$ cat src/rtl/clock_set_ctrl.sv
// ---------------------------------------------------------------------------
// clock_set_ctrl
//   Mode/time-set controller for the 24-hour clock datapath. Decodes the
//   mode/inc/dec push-buttons and drives single-cycle enable pulses into the
//   external seconds/minutes/hours counters. Holds no time value itself.
//   Also provides the display blink phase, hold-to-repeat and an idle
//   timeout that returns to RUN.
//
// Parameters
//   REPEAT_DELAY : sec_tick pulses a button is held before auto-repeat (>=1)
//   IDLE_TIMEOUT : sec_tick pulses without a button rise in a SET mode
//                  before forced return to RUN (>=1)
//
// Ports
//   clk      in   system clock, rising edge
//   rst      in   asynchronous active-high reset
//   sec_tick in   one-clk-wide 1 Hz enable
//   mode_btn in   mode button level (synchronised, debounced)
//   inc_btn  in   increment button level
//   dec_btn  in   decrement button level
//   mode     out  00 RUN, 01 SET_HR, 10 SET_MIN
//   count_en out  seconds advance enable (combinational, RUN only)
//   sec_clr  out  seconds clear pulse on SET_MIN -> RUN
//   hr_inc / hr_dec / min_inc / min_dec  out  one-cycle adjust pulses
//   blink    out  display blink phase for the field being set
//
// Build option
//   CLOCK_SET_DEC_EN : when defined, dec_btn is functional. When undefined,
//   dec_btn is ignored and hr_dec/min_dec are tied low.
//
// state      | meaning
// -----------+----------------------------------------------
// ST_RUN     | time runs, inc/dec ignored, blink off
// ST_SET_HR  | seconds frozen, inc/dec adjust hours
// ST_SET_MIN | seconds frozen, inc/dec adjust minutes
// ---------------------------------------------------------------------------
module clock_set_ctrl #(
    parameter int unsigned REPEAT_DELAY = 2,
    parameter int unsigned IDLE_TIMEOUT = 30
) (
    input  logic       clk,
    input  logic       rst,
    input  logic       sec_tick,
    input  logic       mode_btn,
    input  logic       inc_btn,
    input  logic       dec_btn,
    output logic [1:0] mode,
    output logic       count_en,
    output logic       sec_clr,
    output logic       hr_inc,
    output logic       hr_dec,
    output logic       min_inc,
    output logic       min_dec,
    output logic       blink
);

    localparam int unsigned RW = $clog2(REPEAT_DELAY) + 1;
    localparam int unsigned IW = $clog2(IDLE_TIMEOUT) + 1;
    localparam logic [RW-1:0] REP_MAX   = RW'(REPEAT_DELAY);
    localparam logic [IW-1:0] IDLE_LAST = IW'(IDLE_TIMEOUT - 1);

    typedef enum logic [1:0] {
        ST_RUN     = 2'b00,
        ST_SET_HR  = 2'b01,
        ST_SET_MIN = 2'b10
    } state_t;

    state_t        state_q, state_d;
    logic [RW-1:0] hold_cnt_q, hold_cnt_d;
    logic [IW-1:0] idle_cnt_q, idle_cnt_d;
    logic          blink_ph_q, blink_ph_d;
    logic          sec_clr_q, sec_clr_d;
    logic          hr_inc_q, hr_inc_d;
    logic          hr_dec_q, hr_dec_d;
    logic          min_inc_q, min_inc_d;
    logic          min_dec_q, min_dec_d;

    logic rise_mode, rise_inc, rise_dec;
    logic inc_act, dec_act;     // single-press adjust requests
    logic inc_hold, dec_hold;   // exactly one adjust button held
    logic any_rise;

`ifdef CLOCK_SET_DEC_EN
    logic [2:0] btn_hist_q, btn_hist_d;
    assign btn_hist_d = {dec_btn, inc_btn, mode_btn};
    assign rise_mode  = mode_btn & ~btn_hist_q[0];
    assign rise_inc   = inc_btn & ~btn_hist_q[1];
    assign rise_dec   = dec_btn & ~btn_hist_q[2];
    // Simultaneous inc+dec rises cancel each other.
    assign inc_act    = rise_inc & ~rise_dec;
    assign dec_act    = rise_dec & ~rise_inc;
    assign inc_hold   = inc_btn & ~dec_btn;
    assign dec_hold   = dec_btn & ~inc_btn;
`else
    logic [1:0] btn_hist_q, btn_hist_d;
    logic       unused_dec;
    assign unused_dec = dec_btn;
    assign btn_hist_d = {inc_btn, mode_btn};
    assign rise_mode  = mode_btn & ~btn_hist_q[0];
    assign rise_inc   = inc_btn & ~btn_hist_q[1];
    assign rise_dec   = 1'b0;
    assign inc_act    = rise_inc;
    assign dec_act    = 1'b0;
    assign inc_hold   = inc_btn;
    assign dec_hold   = 1'b0;
`endif

    assign any_rise = rise_mode | rise_inc | rise_dec;

    always_ff @(posedge clk or posedge rst) begin
        if (rst) begin
            state_q    <= ST_RUN;
            btn_hist_q <= '0;
            hold_cnt_q <= '0;
            idle_cnt_q <= '0;
            blink_ph_q <= 1'b0;
            sec_clr_q  <= 1'b0;
            hr_inc_q   <= 1'b0;
            hr_dec_q   <= 1'b0;
            min_inc_q  <= 1'b0;
            min_dec_q  <= 1'b0;
        end else begin
            state_q    <= state_d;
            btn_hist_q <= btn_hist_d;
            hold_cnt_q <= hold_cnt_d;
            idle_cnt_q <= idle_cnt_d;
            blink_ph_q <= blink_ph_d;
            sec_clr_q  <= sec_clr_d;
            hr_inc_q   <= hr_inc_d;
            hr_dec_q   <= hr_dec_d;
            min_inc_q  <= min_inc_d;
            min_dec_q  <= min_dec_d;
        end
    end

    logic set_mode;
    logic rep_fire;
    logic timeout;
    logic adj_inc, adj_dec;

    always_comb begin
        state_d    = state_q;
        hold_cnt_d = hold_cnt_q;
        idle_cnt_d = idle_cnt_q;
        blink_ph_d = blink_ph_q;
        sec_clr_d  = 1'b0;
        hr_inc_d   = 1'b0;
        hr_dec_d   = 1'b0;
        min_inc_d  = 1'b0;
        min_dec_d  = 1'b0;
        rep_fire   = 1'b0;

        set_mode = (state_q != ST_RUN);

        // Hold counter saturates at REPEAT_DELAY; from then on every tick fires.
        if (set_mode && (inc_hold || dec_hold)) begin
            if (sec_tick) begin
                if (hold_cnt_q >= REP_MAX) begin
                    rep_fire = 1'b1;
                end else begin
                    hold_cnt_d = hold_cnt_q + RW'(1);
                end
            end
        end else begin
            hold_cnt_d = '0;
        end

        // Any button rise restarts the idle count, so it also wins over timeout.
        timeout = set_mode && !any_rise && sec_tick && (idle_cnt_q >= IDLE_LAST);

        adj_inc = set_mode && !rise_mode && !timeout && (inc_act || (rep_fire && inc_hold));
        adj_dec = set_mode && !rise_mode && !timeout && (dec_act || (rep_fire && dec_hold));

        if (rise_mode) begin
            hold_cnt_d = '0;
            idle_cnt_d = '0;
            unique case (state_q)
                ST_RUN: begin
                    state_d    = ST_SET_HR;
                    blink_ph_d = 1'b1;
                end
                ST_SET_HR: begin
                    state_d    = ST_SET_MIN;
                    blink_ph_d = 1'b1;
                end
                default: begin
                    state_d    = ST_RUN;
                    sec_clr_d  = 1'b1;
                    blink_ph_d = 1'b0;
                end
            endcase
        end else if (timeout) begin
            state_d    = ST_RUN;
            hold_cnt_d = '0;
            idle_cnt_d = '0;
            blink_ph_d = 1'b0;
        end else if (set_mode) begin
            if (sec_tick) begin
                blink_ph_d = ~blink_ph_q;
            end
            if (any_rise) begin
                idle_cnt_d = '0;
            end else if (sec_tick) begin
                idle_cnt_d = idle_cnt_q + IW'(1);
            end
            if (state_q == ST_SET_HR) begin
                hr_inc_d = adj_inc;
                hr_dec_d = adj_dec;
            end else begin
                min_inc_d = adj_inc;
                min_dec_d = adj_dec;
            end
        end else begin
            idle_cnt_d = '0;
            blink_ph_d = 1'b0;
        end
    end

    assign mode     = state_q;
    assign count_en = sec_tick & (state_q == ST_RUN);
    assign sec_clr  = sec_clr_q;
    assign hr_inc   = hr_inc_q;
    assign hr_dec   = hr_dec_q;
    assign min_inc  = min_inc_q;
    assign min_dec  = min_dec_q;
    // Keep the edited field visible in the cycle it changes.
    assign blink    = blink_ph_q | hr_inc_q | hr_dec_q | min_inc_q | min_dec_q;

endmodule
$ cat config.mk
export PLATFORM = ihp-sg13g2
export DESIGN_NAME = clock_set_ctrl
export DESIGN_NICKNAME = d
export VERILOG_FILES = /design/src/rtl/clock_set_ctrl.sv
export SDC_FILE = /design/constraint.sdc
export NUM_CORES = 1
export LEC_CHECK = 0
export BUFFER_PORTS_ARGS = -buffer_cell sg13g2_buf_2
export CORE_AREA = 22 22 85 88
export DETAILED_ROUTE_END_ITERATION = 8
export DIE_AREA = 0 0 107 110
export HOLD_SLACK_MARGIN = 0.06
export PLACE_DENSITY = 0.66
export SLEW_MARGIN = 10
export SYNTH_ARGS = -nofsm -noshare
export SYNTH_HDL_FRONTEND = slang
export SYNTH_SLANG_ARGS = --single-unit
$ cat constraint.sdc
create_clock -name clk -period 2.37 [get_ports clk]
set_input_delay 0.237 -clock clk [delete_from_list [all_inputs] [get_ports clk]]
set_output_delay 0.237 -clock clk [all_outputs]
set_load 0.05 [all_outputs]
==> out/results.txt <==
status -> complete, no violations
Core Util, Final -> 39.6%
Yosys warnings -> 1
Vias -> 566
clock root cell -> buf_2
setup bufs post-CTS -> 0
initial antenna violation count -> 0
Metal3 WL -> 830 um
pwr dens -> 397 nW/um^2
GRT overflow -> 0
multi-input logic area -> 597 sq um
worst-margin pin slew -> 0.297 ns
DRT antenna net count -> 0
Post-route DRC -> 0
worst skew pair latency -> 0.18 ns
skew final -> 0.00241 ns
IO Pins -> 15
Synth Cell Area -> 1450 sq um
NumNets Final -> 108
deepest clock path buffer count -> 2
Max Cap Violations -> 0
Initial DRT Pass Iterations -> 4
Final Power -> 0.636 mW
Hold Vio Cnt, Final -> 0
CTS tree -> done
Die H -> 110 um
worst slack, placed -> 1.25 ns
Period Utilization, post-route -> 43.0%
CTS resizes -> 0
Clock Sinks -> 16
Worst EP required -> 2.13 ns
max-fanout violation count -> 0
Avg Inst Size Synth -> 17.7 sq um
sequential area share after synthesis -> 54.1%
Clock transition at path regs -> 0.04 ns
Layout area overhead -> 10.5%
RSZ-0062 raised after global routing -> false
largest fanout on the critical path -> 6
initial drt markers -> 31
wire per inst -> 22.2 um
WP data arrival -> 0.78 ns
vias in the first global route -> 648
die width -> 107 um
Slew headroom -> 88.1%
peak supply drop -> 0.00174 V
CTS Hold Bufs -> 0
critical path startpoint category -> input pin
die area -> 11,800 sq um
Port Buffers -> 11
Max Transition Viols Final -> 0
Seq. cell area -> 784 sq um
number of vias per cell -> 5.66
Metal4 Wirelength -> 37 um
Initial Util -> 35.9%
Post-synth top flop -> dfrbpq_1
Filler Cell Count -> 265
Pleak -> 156 nW
Antenna diodes -> 0
min-delay worst type -> in -> reg
DRT Metal2 WL -> 1.35 mm
Num CTS Buffers -> 5
Synth Register Bits -> 16
Setup CP Type -> in -> out
final wirelength -> 2.22 mm
first-pass GRT wire length -> 3.83 mm
Synth Instances -> 82
# Taps -> 0
fmax -> 982 MHz
num rows -> 17
Fin Setup TNS -> 0 ns
Final setup viols -> 0
GPL Wtd Cong -> 0.464
layout cell share with drive strength beyond 1 -> 21.0%
Min Clock Period, post-route -> 1.02 ns
# H-tree levels -> 2
core area -> 4040 sq um
HPWL Detailed -> 1.74 mm
largest net degree at the start of global routing -> 9
post-synth cell types -> 29
setup ws final -> 1.35 ns
Total Routing Usage GR -> 3.06%
most frequent cells in the layout -> dfrbpq_1 (16), buf_2 (16), nor2_1 (10), inv_1 (6)
flop2flop setup slack -> 1.40 ns
crit path capture type -> output pin
## report_power, final
part	total, mW	switching (mW)	internal [mW]
registers	0.417	0.0181	0.399
logic	0.122	0.0787	0.0434
clock network	0.0966	0.0549	0.0416
total	0.636	0.152	0.484
## synth_stat cells, drive strengths merged, types with 2 or more instances
cell type / n / area, sq um
a221oi: 3 / 43.5
buf: 3 / 29.0
xnor2: 2 / 29.0
or3: 3 / 38.1
nand2b: 4 / 41.7
o21ai: 4 / 36.3
and4: 4 / 58.1
nand2: 5 / 39.9
inv: 6 / 32.7
nor2: 10 / 72.6
and2: 2 / 18.1
a21oi: 4 / 36.3
dfrbpq: 16 / 784
nor2b: 4 / 39.9
nand3: 2 / 18.1
## layer usage
| metal | GRT usage [%] | part of all wire, % |
|---|---|---|
| Metal2 | 8.29 | 61 |
| Metal3 | 4.39 | 37 |
| Metal4 | 0 | 1.7 |
| Metal5 | 0 | 0 |
## registers in the layout, summed over array words and instances (netlist names)
name	count
idle_cnt_q	6
sec_clr	1
hold_cnt_q	2
blink_ph_q	1
btn_hist_q	2
hr_inc	1
min_inc	1
mode	2
## cell type report
cell class                      instances  area share (%)
Sequential cell                        16            48.9
Multi-Input combinational cell         56            37.3
Timing Repair Buffer                   15            8.04
Clock buffer                            5            2.83
Inverter                                6            2.04
Tie cell                                2           0.906
## worst paths after layout
| check | from | depth (start not counted) | end |
|---|---|---|---|
| min reg2reg | idle_cnt_q[4] | 2 | idle_cnt_q[4] |
| min | mode_btn | 1 | btn_hist_q[0] |
| max reg2reg | idle_cnt_q[2] | 4 | hold_cnt_q[0] |
| min in group asynchronous | rst | 2 | idle_cnt_q[4] |
| max in group asynchronous | rst | 3 | hr_inc |
| max | sec_tick | 5 | count_en |
## logic make-up after synthesis
logic type                Yosys count  synth area share (%)
DFF                                16                  54.1
other                               1                 0.501
AOI/OAI and AO/OA                  13                  9.63
and+or+nand+nor                    40                  28.5
xor gates and xnor gates            3                  3.00
buffers and inverters               9                  4.26
## critical path, cell delays in order
cell and delay (ns):
buf_2 0.08, buf_1 0.15, inv_1 0.07, nor2_1 0.08, buf_2 0.16
## through the flow
stage	cell area [sq um]	instances	hold slack [ns]
after detailed placement	1560	95	0.299
after floorplan	1460	83	0.269
final	1600	100	0.158
after global routing	1600	100	0.139
after CTS	1600	100	0.151
after global placement	1560	95	0.295
No activity file was read; power rests on OpenSTA's default activity.
